<file path="src/rtl/llc_snoop_if.sv">
// Snoop-side bus bundle of the LLC: snooped request, tag/MESI array port,
// L2->L1 message channel and snoop response. slave = responder, master = environment.
interface llc_snoop_if #(
   parameter int N_WAY       = 16,
   parameter int INDEX_SIZE  = 14,
   parameter int OFFSET_SIZE = 6,
   parameter int TAG_SIZE    = 12
);
   localparam int WAY_W = $clog2(N_WAY);

   logic                      snp_req_valid;
   logic                      snp_req_ready;
   logic [2:0]                snp_req_op;
   logic [31:0]               snp_req_addr;
   logic [3:0]                snp_req_id;

   logic                      tag_rd_en;
   logic [INDEX_SIZE-1:0]     tag_rd_index;
   logic [N_WAY-1:0]          tag_rd_valid;
   logic [N_WAY*TAG_SIZE-1:0] tag_rd_tag;
   logic [N_WAY*2-1:0]        tag_rd_mesi;

   logic                      tag_wr_en;
   logic [INDEX_SIZE-1:0]     tag_wr_index;
   logic [WAY_W-1:0]          tag_wr_way;
   logic [1:0]                tag_wr_mesi;

   logic                      l1_msg_valid;
   logic                      l1_msg_ready;
   logic [1:0]                l1_msg_type;
   logic [31:0]               l1_msg_addr;

   logic                      snp_rsp_valid;
   logic                      snp_rsp_ready;
   logic [1:0]                snp_rsp_result;
   logic [31:0]               snp_rsp_addr;

   logic                      protocol_err;

   modport slave (
      input  snp_req_valid, snp_req_op, snp_req_addr, snp_req_id,
      output snp_req_ready,
      output tag_rd_en, tag_rd_index,
      input  tag_rd_valid, tag_rd_tag, tag_rd_mesi,
      output tag_wr_en, tag_wr_index, tag_wr_way, tag_wr_mesi,
      output l1_msg_valid, l1_msg_type, l1_msg_addr,
      input  l1_msg_ready,
      output snp_rsp_valid, snp_rsp_result, snp_rsp_addr,
      input  snp_rsp_ready,
      output protocol_err
   );

   modport master (
      output snp_req_valid, snp_req_op, snp_req_addr, snp_req_id,
      input  snp_req_ready,
      input  tag_rd_en, tag_rd_index,
      output tag_rd_valid, tag_rd_tag, tag_rd_mesi,
      input  tag_wr_en, tag_wr_index, tag_wr_way, tag_wr_mesi,
      input  l1_msg_valid, l1_msg_type, l1_msg_addr,
      output l1_msg_ready,
      input  snp_rsp_valid, snp_rsp_result, snp_rsp_addr,
      output snp_rsp_ready,
      input  protocol_err
   );
endinterface

</file>
<file path="src/rtl/llc_snoop_responder.sv">
// LLC snoop responder: looks up snooped bus ops in the tag/MESI array, answers
// NOHIT/HIT/HITM, issues L1 recalls/invalidates and writes back the next MESI state.
module llc_snoop_responder #(
   parameter int         N_WAY       = 16,
   parameter int         INDEX_SIZE  = 14,
   parameter int         OFFSET_SIZE = 6,
   parameter int         TAG_SIZE    = 12,
   parameter logic [3:0] MY_ID       = 4'd0
) (
   input logic        clk,
   input logic        rst_n,
   llc_snoop_if.slave bus_io
);
   localparam int WAY_W = $clog2(N_WAY);

   localparam logic [2:0] OP_READ  = 3'b001;
   localparam logic [2:0] OP_WRITE = 3'b010;
   localparam logic [2:0] OP_INVAL = 3'b011;
   localparam logic [2:0] OP_RWIM  = 3'b100;

   localparam logic [1:0] MESI_I = 2'b00;
   localparam logic [1:0] MESI_S = 2'b01;
   localparam logic [1:0] MESI_E = 2'b10;
   localparam logic [1:0] MESI_M = 2'b11;

   localparam logic [1:0] RES_NOHIT = 2'b00;
   localparam logic [1:0] RES_HIT   = 2'b01;
   localparam logic [1:0] RES_HITM  = 2'b10;

   localparam logic [1:0] MSG_GETLINE = 2'b01;
   localparam logic [1:0] MSG_INVAL   = 2'b11;

   typedef enum logic [2:0] {
      ST_IDLE,
      ST_LOOKUP,
      ST_EVAL,
      ST_L1MSG,
      ST_UPDATE,
      ST_RESP
   } state_e;

   state_e           state_q, state_d;
   logic [31:0]      addr_q, addr_d;
   logic [2:0]       op_q, op_d;
   logic [1:0]       result_q, result_d;
   logic [WAY_W-1:0] way_q, way_d;
   logic [1:0]       mesi_q, mesi_d;
   logic             getl_q, getl_d;
   logic             inval_q, inval_d;

   logic [INDEX_SIZE-1:0] snp_index;
   logic [TAG_SIZE-1:0]   snp_tag;
   logic                  op_known;

   assign snp_index = addr_q[OFFSET_SIZE+INDEX_SIZE-1:OFFSET_SIZE];
   assign snp_tag   = addr_q[31:OFFSET_SIZE+INDEX_SIZE];
   assign op_known  = (op_q == OP_READ) || (op_q == OP_WRITE) ||
                      (op_q == OP_INVAL) || (op_q == OP_RWIM);

   logic [N_WAY-1:0] hit_vec;
   logic             hit_any;
   logic             hit_multi;
   logic [WAY_W-1:0] hit_way;
   logic [1:0]       hit_mesi;

   always_comb begin
      hit_vec  = '0;
      hit_way  = '0;
      hit_mesi = MESI_I;
      for (int w = 0; w < N_WAY; w++) begin
         hit_vec[w] = bus_io.tag_rd_valid[w] &&
                      (bus_io.tag_rd_mesi[w*2 +: 2] != MESI_I) &&
                      (bus_io.tag_rd_tag[w*TAG_SIZE +: TAG_SIZE] == snp_tag);
      end
      // Scan downward so the lowest-numbered hitting way wins.
      for (int w = N_WAY - 1; w >= 0; w--) begin
         if (hit_vec[w]) begin
            hit_way  = WAY_W'(w);
            hit_mesi = bus_io.tag_rd_mesi[w*2 +: 2];
         end
      end
      hit_any   = |hit_vec;
      hit_multi = (hit_vec & (hit_vec - N_WAY'(1))) != '0;
   end

   logic [1:0] act_result;
   logic       act_getl;
   logic       act_inval;
   logic       act_upd;
   logic [1:0] act_mesi;
   logic       act_err;

   always_comb begin
      act_result = RES_NOHIT;
      act_getl   = 1'b0;
      act_inval  = 1'b0;
      act_upd    = 1'b0;
      act_mesi   = hit_mesi;
      act_err    = 1'b0;
      if (!op_known) begin
         act_err = 1'b1;
      end else if (hit_any) begin
         act_err = hit_multi;
         case (op_q)
            OP_READ: begin
               act_result = (hit_mesi == MESI_M) ? RES_HITM : RES_HIT;
               act_getl   = (hit_mesi == MESI_M);
               act_upd    = (hit_mesi != MESI_S);
               act_mesi   = MESI_S;
            end
            OP_RWIM: begin
               act_result = (hit_mesi == MESI_M) ? RES_HITM : RES_HIT;
               act_getl   = (hit_mesi == MESI_M);
               act_inval  = 1'b1;
               act_upd    = 1'b1;
               act_mesi   = MESI_I;
            end
            OP_INVAL: begin
               // E/M under INVALIDATE is illegal but still treated as a shared line.
               act_result = RES_HIT;
               act_inval  = 1'b1;
               act_upd    = 1'b1;
               act_mesi   = MESI_I;
               if (hit_mesi != MESI_S) act_err = 1'b1;
            end
            OP_WRITE: begin
               act_err = 1'b1;
            end
            default: ;
         endcase
      end
   end

   logic       req_ready;
   logic       rd_en;
   logic       wr_en;
   logic       msg_valid;
   logic [1:0] msg_type;
   logic       rsp_valid;
   logic       err_pulse;

   always_comb begin
      state_d   = state_q;
      addr_d    = addr_q;
      op_d      = op_q;
      result_d  = result_q;
      way_d     = way_q;
      mesi_d    = mesi_q;
      getl_d    = getl_q;
      inval_d   = inval_q;
      req_ready = 1'b0;
      rd_en     = 1'b0;
      wr_en     = 1'b0;
      msg_valid = 1'b0;
      msg_type  = 2'b00;
      rsp_valid = 1'b0;
      err_pulse = 1'b0;
      case (state_q)
         ST_IDLE: begin
            req_ready = 1'b1;
            if (bus_io.snp_req_valid) begin
               addr_d = bus_io.snp_req_addr;
               op_d   = bus_io.snp_req_op;
               if (bus_io.snp_req_id == MY_ID) begin
                  result_d = RES_NOHIT;
                  state_d  = ST_RESP;
               end else begin
                  state_d = ST_LOOKUP;
               end
            end
         end
         ST_LOOKUP: begin
            rd_en   = op_known;
            state_d = ST_EVAL;
         end
         ST_EVAL: begin
            err_pulse = act_err;
            result_d  = act_result;
            way_d     = hit_way;
            mesi_d    = act_mesi;
            getl_d    = act_getl;
            inval_d   = act_inval;
            if (act_getl || act_inval) state_d = ST_L1MSG;
            else if (act_upd)          state_d = ST_UPDATE;
            else                       state_d = ST_RESP;
         end
         ST_L1MSG: begin
            // GETLINE always precedes INVALIDATELINE when both are pending.
            msg_valid = 1'b1;
            msg_type  = getl_q ? MSG_GETLINE : MSG_INVAL;
            if (bus_io.l1_msg_ready) begin
               if (getl_q && inval_q) getl_d  = 1'b0;
               else                   state_d = ST_UPDATE;
            end
         end
         ST_UPDATE: begin
            wr_en   = 1'b1;
            state_d = ST_RESP;
         end
         ST_RESP: begin
            rsp_valid = 1'b1;
            if (bus_io.snp_rsp_ready) state_d = ST_IDLE;
         end
         default: state_d = ST_IDLE;
      endcase
   end

   always_ff @(posedge clk) begin
      if (!rst_n) begin
         state_q <= ST_IDLE;
         getl_q  <= 1'b0;
         inval_q <= 1'b0;
      end else begin
         state_q <= state_d;
         getl_q  <= getl_d;
         inval_q <= inval_d;
      end
   end

   always_ff @(posedge clk) begin
      addr_q   <= addr_d;
      op_q     <= op_d;
      result_q <= result_d;
      way_q    <= way_d;
      mesi_q   <= mesi_d;
   end

   // Every output is forced low while reset is held, independent of state.
   assign bus_io.snp_req_ready  = rst_n & req_ready;
   assign bus_io.tag_rd_en      = rst_n & rd_en;
   assign bus_io.tag_rd_index   = rst_n ? snp_index : '0;
   assign bus_io.tag_wr_en      = rst_n & wr_en;
   assign bus_io.tag_wr_index   = rst_n ? snp_index : '0;
   assign bus_io.tag_wr_way     = rst_n ? way_q : '0;
   assign bus_io.tag_wr_mesi    = rst_n ? mesi_q : '0;
   assign bus_io.l1_msg_valid   = rst_n & msg_valid;
   assign bus_io.l1_msg_type    = rst_n ? msg_type : '0;
   assign bus_io.l1_msg_addr    = rst_n ? {addr_q[31:OFFSET_SIZE], {OFFSET_SIZE{1'b0}}} : '0;
   assign bus_io.snp_rsp_valid  = rst_n & rsp_valid;
   assign bus_io.snp_rsp_result = rst_n ? result_q : '0;
   assign bus_io.snp_rsp_addr   = rst_n ? addr_q : '0;
   assign bus_io.protocol_err   = rst_n & err_pulse;
endmodule

</file>
<file path="src/flat_wrapper.sv">
// flat-port wrapper written by rule: the top's interface ports become plain ports
module llc_snoop_responder_flat 
#(
   parameter int         N_WAY       = 16,
   parameter int         INDEX_SIZE  = 14,
   parameter int         OFFSET_SIZE = 6,
   parameter int         TAG_SIZE    = 12,
   parameter logic [3:0] MY_ID       = 4'd0
)
  (clk, rst_n, bus_io_snp_req_valid, bus_io_snp_req_op, bus_io_snp_req_addr, bus_io_snp_req_id, bus_io_snp_req_ready, bus_io_tag_rd_en, bus_io_tag_rd_index, bus_io_tag_rd_valid, bus_io_tag_rd_tag, bus_io_tag_rd_mesi, bus_io_tag_wr_en, bus_io_tag_wr_index, bus_io_tag_wr_way, bus_io_tag_wr_mesi, bus_io_l1_msg_valid, bus_io_l1_msg_type, bus_io_l1_msg_addr, bus_io_l1_msg_ready, bus_io_snp_rsp_valid, bus_io_snp_rsp_result, bus_io_snp_rsp_addr, bus_io_snp_rsp_ready, bus_io_protocol_err);
  llc_snoop_if #(.N_WAY(N_WAY), .INDEX_SIZE(INDEX_SIZE), .OFFSET_SIZE(OFFSET_SIZE), .TAG_SIZE(TAG_SIZE)) bus_io_i ();
  input logic clk;
  input logic rst_n;
  input wire logic [$bits(bus_io_i.snp_req_valid)-1:0] bus_io_snp_req_valid;
  input wire logic [$bits(bus_io_i.snp_req_op)-1:0] bus_io_snp_req_op;
  input wire logic [$bits(bus_io_i.snp_req_addr)-1:0] bus_io_snp_req_addr;
  input wire logic [$bits(bus_io_i.snp_req_id)-1:0] bus_io_snp_req_id;
  output wire logic [$bits(bus_io_i.snp_req_ready)-1:0] bus_io_snp_req_ready;
  output wire logic [$bits(bus_io_i.tag_rd_en)-1:0] bus_io_tag_rd_en;
  output wire logic [$bits(bus_io_i.tag_rd_index)-1:0] bus_io_tag_rd_index;
  input wire logic [$bits(bus_io_i.tag_rd_valid)-1:0] bus_io_tag_rd_valid;
  input wire logic [$bits(bus_io_i.tag_rd_tag)-1:0] bus_io_tag_rd_tag;
  input wire logic [$bits(bus_io_i.tag_rd_mesi)-1:0] bus_io_tag_rd_mesi;
  output wire logic [$bits(bus_io_i.tag_wr_en)-1:0] bus_io_tag_wr_en;
  output wire logic [$bits(bus_io_i.tag_wr_index)-1:0] bus_io_tag_wr_index;
  output wire logic [$bits(bus_io_i.tag_wr_way)-1:0] bus_io_tag_wr_way;
  output wire logic [$bits(bus_io_i.tag_wr_mesi)-1:0] bus_io_tag_wr_mesi;
  output wire logic [$bits(bus_io_i.l1_msg_valid)-1:0] bus_io_l1_msg_valid;
  output wire logic [$bits(bus_io_i.l1_msg_type)-1:0] bus_io_l1_msg_type;
  output wire logic [$bits(bus_io_i.l1_msg_addr)-1:0] bus_io_l1_msg_addr;
  input wire logic [$bits(bus_io_i.l1_msg_ready)-1:0] bus_io_l1_msg_ready;
  output wire logic [$bits(bus_io_i.snp_rsp_valid)-1:0] bus_io_snp_rsp_valid;
  output wire logic [$bits(bus_io_i.snp_rsp_result)-1:0] bus_io_snp_rsp_result;
  output wire logic [$bits(bus_io_i.snp_rsp_addr)-1:0] bus_io_snp_rsp_addr;
  input wire logic [$bits(bus_io_i.snp_rsp_ready)-1:0] bus_io_snp_rsp_ready;
  output wire logic [$bits(bus_io_i.protocol_err)-1:0] bus_io_protocol_err;
  assign bus_io_i.snp_req_valid = bus_io_snp_req_valid;
  assign bus_io_i.snp_req_op = bus_io_snp_req_op;
  assign bus_io_i.snp_req_addr = bus_io_snp_req_addr;
  assign bus_io_i.snp_req_id = bus_io_snp_req_id;
  assign bus_io_snp_req_ready = bus_io_i.snp_req_ready;
  assign bus_io_tag_rd_en = bus_io_i.tag_rd_en;
  assign bus_io_tag_rd_index = bus_io_i.tag_rd_index;
  assign bus_io_i.tag_rd_valid = bus_io_tag_rd_valid;
  assign bus_io_i.tag_rd_tag = bus_io_tag_rd_tag;
  assign bus_io_i.tag_rd_mesi = bus_io_tag_rd_mesi;
  assign bus_io_tag_wr_en = bus_io_i.tag_wr_en;
  assign bus_io_tag_wr_index = bus_io_i.tag_wr_index;
  assign bus_io_tag_wr_way = bus_io_i.tag_wr_way;
  assign bus_io_tag_wr_mesi = bus_io_i.tag_wr_mesi;
  assign bus_io_l1_msg_valid = bus_io_i.l1_msg_valid;
  assign bus_io_l1_msg_type = bus_io_i.l1_msg_type;
  assign bus_io_l1_msg_addr = bus_io_i.l1_msg_addr;
  assign bus_io_i.l1_msg_ready = bus_io_l1_msg_ready;
  assign bus_io_snp_rsp_valid = bus_io_i.snp_rsp_valid;
  assign bus_io_snp_rsp_result = bus_io_i.snp_rsp_result;
  assign bus_io_snp_rsp_addr = bus_io_i.snp_rsp_addr;
  assign bus_io_i.snp_rsp_ready = bus_io_snp_rsp_ready;
  assign bus_io_protocol_err = bus_io_i.protocol_err;
  llc_snoop_responder #(.N_WAY(N_WAY), .INDEX_SIZE(INDEX_SIZE), .OFFSET_SIZE(OFFSET_SIZE), .TAG_SIZE(TAG_SIZE), .MY_ID(MY_ID)) u_core (.clk(clk), .rst_n(rst_n), .bus_io(bus_io_i));
endmodule
</file>
<file path="config.mk">
export PLATFORM = asap7
export DESIGN_NAME = llc_snoop_responder_flat
export DESIGN_NICKNAME = d
export VERILOG_FILES = /design/src/rtl/llc_snoop_if.sv /design/src/rtl/llc_snoop_responder.sv /design/src/flat_wrapper.sv
export SDC_FILE = /design/constraint.sdc
export NUM_CORES = 1
export LEC_CHECK = 0
export ABC_AREA = 1
export BUFFER_PORTS_ARGS = -buffer_cell BUFx3_ASAP7_75t_R
export CELL_PAD_IN_SITES_DETAIL_PLACEMENT = 2
export CELL_PAD_IN_SITES_GLOBAL_PLACEMENT = 2
export CORE_MARGIN = 0.5
export CORE_UTILIZATION = 33
export CORNER = BC
export DETAILED_ROUTE_END_ITERATION = 6
export PLACE_DENSITY = 0.93
export SLEW_MARGIN = 20
export SYNTH_ARGS = -nofsm -noshare
export SYNTH_HDL_FRONTEND = slang
export SYNTH_SLANG_ARGS = --single-unit
export TNS_END_PERCENT = 1
</file>
<file path="constraint.sdc">
# times in ps, capacitances in fF
create_clock -name clk -period 740 [get_ports clk]
set_clock_uncertainty 15 [all_clocks]
set_input_delay 37 -clock clk [delete_from_list [all_inputs] [get_ports clk]]
set_output_delay 37 -clock clk [all_outputs]
set_load 2 [all_outputs]
</file>
# After elaboration in Yosys (flattened, before gate mapping)
# Index checks and enable logic that the tools add are counted.
# word_totals
word_cells	200
out_inout_bits	108
reg_bits	48
# op_classes
mux	80
bitwise_logic	7
reduce_logical	68
add_sub_neg	1
n_eq_ne	33
# ops
cell	n
12-bit equality test	16
32-bit two-way mux	2
2-bit two-way mux	30
4-bit two-way mux	9
2-bit nonzero test	18
1-bit logical AND	33
3-bit two-way mux	10
1-bit two-way mux	21
3-bit case mux with 6 select lines	1
16-bit AND	1
16-bit nonzero test	1
16-bit OR reduction	1
16-bit by 1-bit subtractor with 16-bit output, second input constant	1
14-bit two-way mux	1
3-bit by 2-bit equality test with 1-bit output, second input constant	4
2-bit case mux with 2 select lines	3
3-bit equality test, second input constant	3
2-bit != test, second input constant	4
8-bit OR reduction	1
1-bit AND	6
3-bit by 1-bit equality test with 1-bit output, second input constant	2
2-bit by 1-bit != test with 1-bit output, second input constant	3
1-bit case mux with 2 select lines	3
3-bit AND reduction	2
other kinds (8)	13

# Longest topological paths before layout
# depth
word_depth	26
depth_mapped	20
mapped_depth_nobuf	19

# Worst setup path before layout
# OpenSTA, ideal clock, no wires.
# synth_path
path_kind	flip-flop to output port
startpoint	register u_core.addr_q[23]
endpoint	output port bus_io_protocol_err
stages_incl_launch_ff	20
t_arrival_ps	278.2
n_path_buf	0
setup_slack_ps	409.8
required_time_ps	688.0
cell_sequence	DFFHQNx1 -> INVx1 -> OAI21x1 -> NOR2x1 -> NAND2x1 -> NOR2x1 -> NAND2x2 -> INVx2 -> NOR2x1 -> NAND2x1 -> OAI21x1 -> AOI21x1 -> OAI21x1 -> AOI21x1 -> OAI21x1 -> INVx2 -> NAND2x1 -> AND2x2 -> OAI21x1 -> AOI21x1
# synth_between
elab_chain_len	25
elab_cells_between_ends	59
cone_classes	add/sub (1); eq/ne (17); mux (21); bitwise (2); reduce/logical (18)
# synth_lines
item	line	source
from (decl)	llc_snoop_responder.sv:43	logic [31:0] addr_q, addr_d;
from (signal assigned)	llc_snoop_responder.sv:221	addr_q <= addr_d;
12-bit equality test	llc_snoop_responder.sv:73	(bus_io.tag_rd_tag[w*TAG_SIZE +: TAG_SIZE] == snp_tag);
1-bit logical AND	llc_snoop_responder.sv:72	(bus_io.tag_rd_mesi[w*2 +: 2] != MESI_I) &&
2-bit two-way mux (16 in a row)	llc_snoop_responder.sv:77	if (hit_vec[w]) begin
2-bit by 1-bit != test with 1-bit output	llc_snoop_responder.sv:124	if (hit_mesi != MESI_S) act_err = 1'b1;
1-bit two-way mux	llc_snoop_responder.sv:124	
1-bit case mux with 2 select lines	llc_snoop_responder.sv:104	case (op_q)
1-bit two-way mux *	llc_snoop_responder.sv:102	end else if (hit_any) begin
1-bit two-way mux *	llc_snoop_responder.sv:100	if (!op_known) begin
1-bit two-way mux *	llc_snoop_responder.sv:158	case (state_q)
1-bit AND *	llc_snoop_responder.sv:242	assign bus_io.protocol_err = rst_n & err_pulse;
to (decl)	flat_wrapper.sv:36	output wire logic [$bits(bus_io_i.protocol_err)-1:0] bus_io_protocol_err;
# Every way passes the cells marked *; elsewhere a longest branch is shown, timed or not.

# Worst setup path in the final report
# layout_path
startpoint	register u_core.addr_q[20]
endpoint	output port bus_io_protocol_err
# The elaborated chain is that of the path after synthesis.

==> metrics list <==
- Outcome: finished clean
* Max-cap check violation count: 0
- Post-CTS setup repair buffer count: 0
- For this run, the slowest stage of the critical path takes 131 ps.
* Clock tree root driver cell: BUFx8_ASAP7_75t_R
* Number of hold-repair buffers added at the cts stage: 21
- Most frequently used flop master after synthesis: DFFHQNx1_ASAP7_75t_R
* H-tree Lvls: 2
* Unrepaired setup endpoints after global routing: no
- Maximum operating frequency: 1930 MHz
- Clock tree synthesis inserted a total of 5 buffers.
* Relative slew slack: 28.0%
* M4 wirelength from detailed routing: 498 µm
- Effective utilization at floorplan: 33.6%
- The floorplan step defined a die boundary enclosing 500 µm².
- The first detailed-routing pass ran for 4 iterations.
- Entering global routing, the biggest net connects 57 pins.
- The analysis attributes to cell leakage a power of 125 nW.
* Worst setup slack after layout: 223 ps
- The tightest min-delay check is of the primary input to flip-flop type.
- Crit path arrival time: 465 ps
- The cell area that synthesis handed to floorplanning was 151 µm².
- By instance count, the leading cell after synthesis is NOR2x1_ASAP7_75t_R.
- Post-CTS sizing: 0
- Final setup violation count: 0
- Summed over all instances, the cell type with the most area after synthesis is NOR2x1_ASAP7_75t_R.
- During placement, the flow inserted port buffers numbering 385.
- The synthesized netlist devotes 11.2% of its cell area to XOR and XNOR gates.
- Total routing resource utilization after global routing: 13.3%
- At the placement stage, the worst setup path has a slack of 268 ps.
- The repair_antennas step left the layout with diodes totalling 0.
- The congestion estimate from routability-driven global placement came to 0.605.
- In the post-synthesis netlist, the biggest area contributors are NOR2x1_ASAP7_75t_R, NAND2x1_ASAP7_75t_R, DFFHQNx1_ASAP7_75t_R.
* Residual DRC count: 0
- After detailed routing, the M3 layer carries 2870 µm of wire.
- Critical Path Fanout Max: 26
- Height of the die: 22.4 µm
- The number of global-route vias before repair was 14600.
* Post-route clock period utilization: 69.9%
- STA classifies the critical path startpoint as a flip-flop.
- Final net count: 2030
* Area added between synthesis and finish: 19.5%
- Simple-gate portion of the synthesized area: 47.0%
* Largest delay share family, worst path: flip-flops
* Count of synthesis-stage warnings from yosys: 1
* Instance count of the mapped netlist: 1441
* Clock sink count: 48
- Dominant combinational cell family by area after synthesis: simple AND/OR/NAND/NOR gates
- Sequential area share after synthesis: 9.30%
- Number of buffers on the longest clock path: 2
- The max-slew violation count is 0.
- Detail-routed via count per cell: 7.45
- Once detail routing completed, the nets flagged for antenna violations numbered 0.
* Routed length per instance: 2.99 µm
* Async set-reset flop share out of synthesis: 0%
- In this run, synthesis produced a sequential element count of 48.
- Worst path slowest cell: DFFHQNx1_ASAP7_75t_R
- Placeable core area: 448 µm²
- Horizontal die dimension: 22.4 µm
- Average size of a mapped cell: 0.104 µm²
- List of cells traversed by the critical path: INVx1, OA21x2, NAND2x1, NOR2x1, NAND2x1, OA21x2, OAI21x1, NAND2x1, AOI21x1, OAI21x1, AOI21x1, OAI21x1, INVx2, NAND2x1, AND2x2, OAI21x1, AOI21x1, BUFx3
- Crit path required time: 688 ps
- Tightest Pin Transition: 230 ps
- Setup CP Type: flip-flop to output pin
- The number of buffers and inverters on the critical path is 3.
* Share of Yosys cell area claimed by the top area cell type: 11.3%
- Remaining global-route overflow: 0
* First-pass GRT wire length: 8300 µm
* Leading cell types by count after synthesis: NOR2x1_ASAP7_75t_R, NAND2x1_ASAP7_75t_R, INVx1_ASAP7_75t_R
- Worst-case vdd ir drop: 3.38 mV
- For this block, wires on M2 add up to 2130 µm.
- Num rows: 78
- The clock reaches the later pin of the worst-skew pair after 39 ps.
- Clock tree from TritonCTS: done
- Detailed placement ended at an HPWL of 4760 µm.
- Shortest clock period the worst path allows after layout: 517 ps
- Fraction of layout cells with a size suffix above 1: 42.7%
- The worst setup path is captured at an output pin.
- The synthesized netlist devotes 0% of its cell area to adder and majority cells.
- PD cells: 8350 mW/mm²
- Fraction of the mapped netlist area in compound gates: 19.0%
* Clock slew at the register clock pins of the worst setup and hold paths: 16 ps
- Routed wire length: 5680 µm
- Initial DRC Count: 173
- For this block, the via count after detailed routing is 14200.
* Total count of hold-check failures in the final report: 0
* Library cells used by synthesis: 45
- 392 I/O pins were placed.
- After routing, the total negative slack on setup checks comes to 0 ps.
## worst register-to-register path: stages (launching register included)
cell                  delay [ps]
DFFHQNx1_ASAP7_75t_R         131
INVx1_ASAP7_75t_R             58
OA21x2_ASAP7_75t_R            29
NAND2x1_ASAP7_75t_R           13
NOR2x1_ASAP7_75t_R            13
NAND2x1_ASAP7_75t_R           17
OA21x2_ASAP7_75t_R            22
OAI21x1_ASAP7_75t_R            8
NAND2x1_ASAP7_75t_R           11
AOI21x1_ASAP7_75t_R            9
OAI21x1_ASAP7_75t_R           12
AOI21x1_ASAP7_75t_R            9
OAI21x1_ASAP7_75t_R           21
NAND3x1_ASAP7_75t_R           17
AOI21x1_ASAP7_75t_R           14
OAI21x1_ASAP7_75t_R           11
AOI21x1_ASAP7_75t_R           10
## report_power, final
| group | internal, mW | switching [mW] |
|---|---|---|
| sequential | 0.167 | 0.127 |
| clock | 0.0322 | 0.0366 |
| combinational | 0.582 | 0.556 |
| total | 0.781 | 0.720 |
## logic make-up (layout without fill, tap and decap cells)
group | Yosys count | in the layout
xor+xnor | 105 | 105
simple gates | 734 | 734
buf+inv | 294 | 594
compound gates | 259 | 259
other cells | 1 | 6
flops | 48 | 48
## metrics by stage
stage               hold WS (ps)  cell area (µm²)  instances  power [mW]  utilization (%)
CTS                         2.64              180       1902        1.50             40.1
detailed placement          21.4              177       1874        1.43             39.6
global placement            21.1              177       1874        1.41             39.6
finish                      3.96              180       1902        1.50             40.1
global route                2.36              180       1902        1.55             40.1
floorplan                   20.2              151       1446        1.27                -
## routing by layer
layer / track usage (%) / part of all wire [%]
M5: 2.57 / 3.3
M3: 29.2 / 51
M2: 28.7 / 37
M4: 3.59 / 8.8
M6: 0 / 0
M7: 0 / 0
## registers in the layout, summed over array words and instances, names as in the netlist
| name | flops |
|---|---|
| u_core.addr_q | 32 |
| u_core.getl_q | 1 |
| u_core.mesi_q | 2 |
| u_core.result_q | 2 |
| u_core.state_q | 3 |
| u_core.op_q | 3 |
| u_core.way_q | 4 |
| u_core.inval_q | 1 |
## cell type report
class	count	area, µm²
inverters	170	7.57
multi-input cells	1098	116
clock inverters	2	0.146
repair buffers	417	36.2
clock buffers	5	0.875
flip-flops and latches	48	14.0
well taps	156	4.55
tie cells	6	0.262
fillers	3008	268
## path summary, 6_finish.rpt
check                              to  slack (ps)  cells past startpoint                     from
setup / recovery  bus_io_protocol_err         223                     18        u_core.addr_q[20]
hold / removal      u_core.addr_q[30]           4                      3  bus_io_snp_req_addr[30]
setup reg to reg    u_core.state_q[1]         307                     16        u_core.addr_q[20]
hold reg to reg       u_core.way_q[3]          21                      1          u_core.way_q[3]
## placed cells by master, fill, tap and decap left out, drive strengths merged, types with 19 or more instances in the layout
cell type  instances
AND2              63
AND3              76
AND4              44
AND5              38
AO21              56
AOI21             34
BUF              422
DFFHQN            48
INV              172
NAND2            191
NAND3             22
NOR2             203
OA21              67
OAI21             53
OR2               43
OR4               22
XNOR2             19
XOR2              86
(Power assumes the default switching activity.)
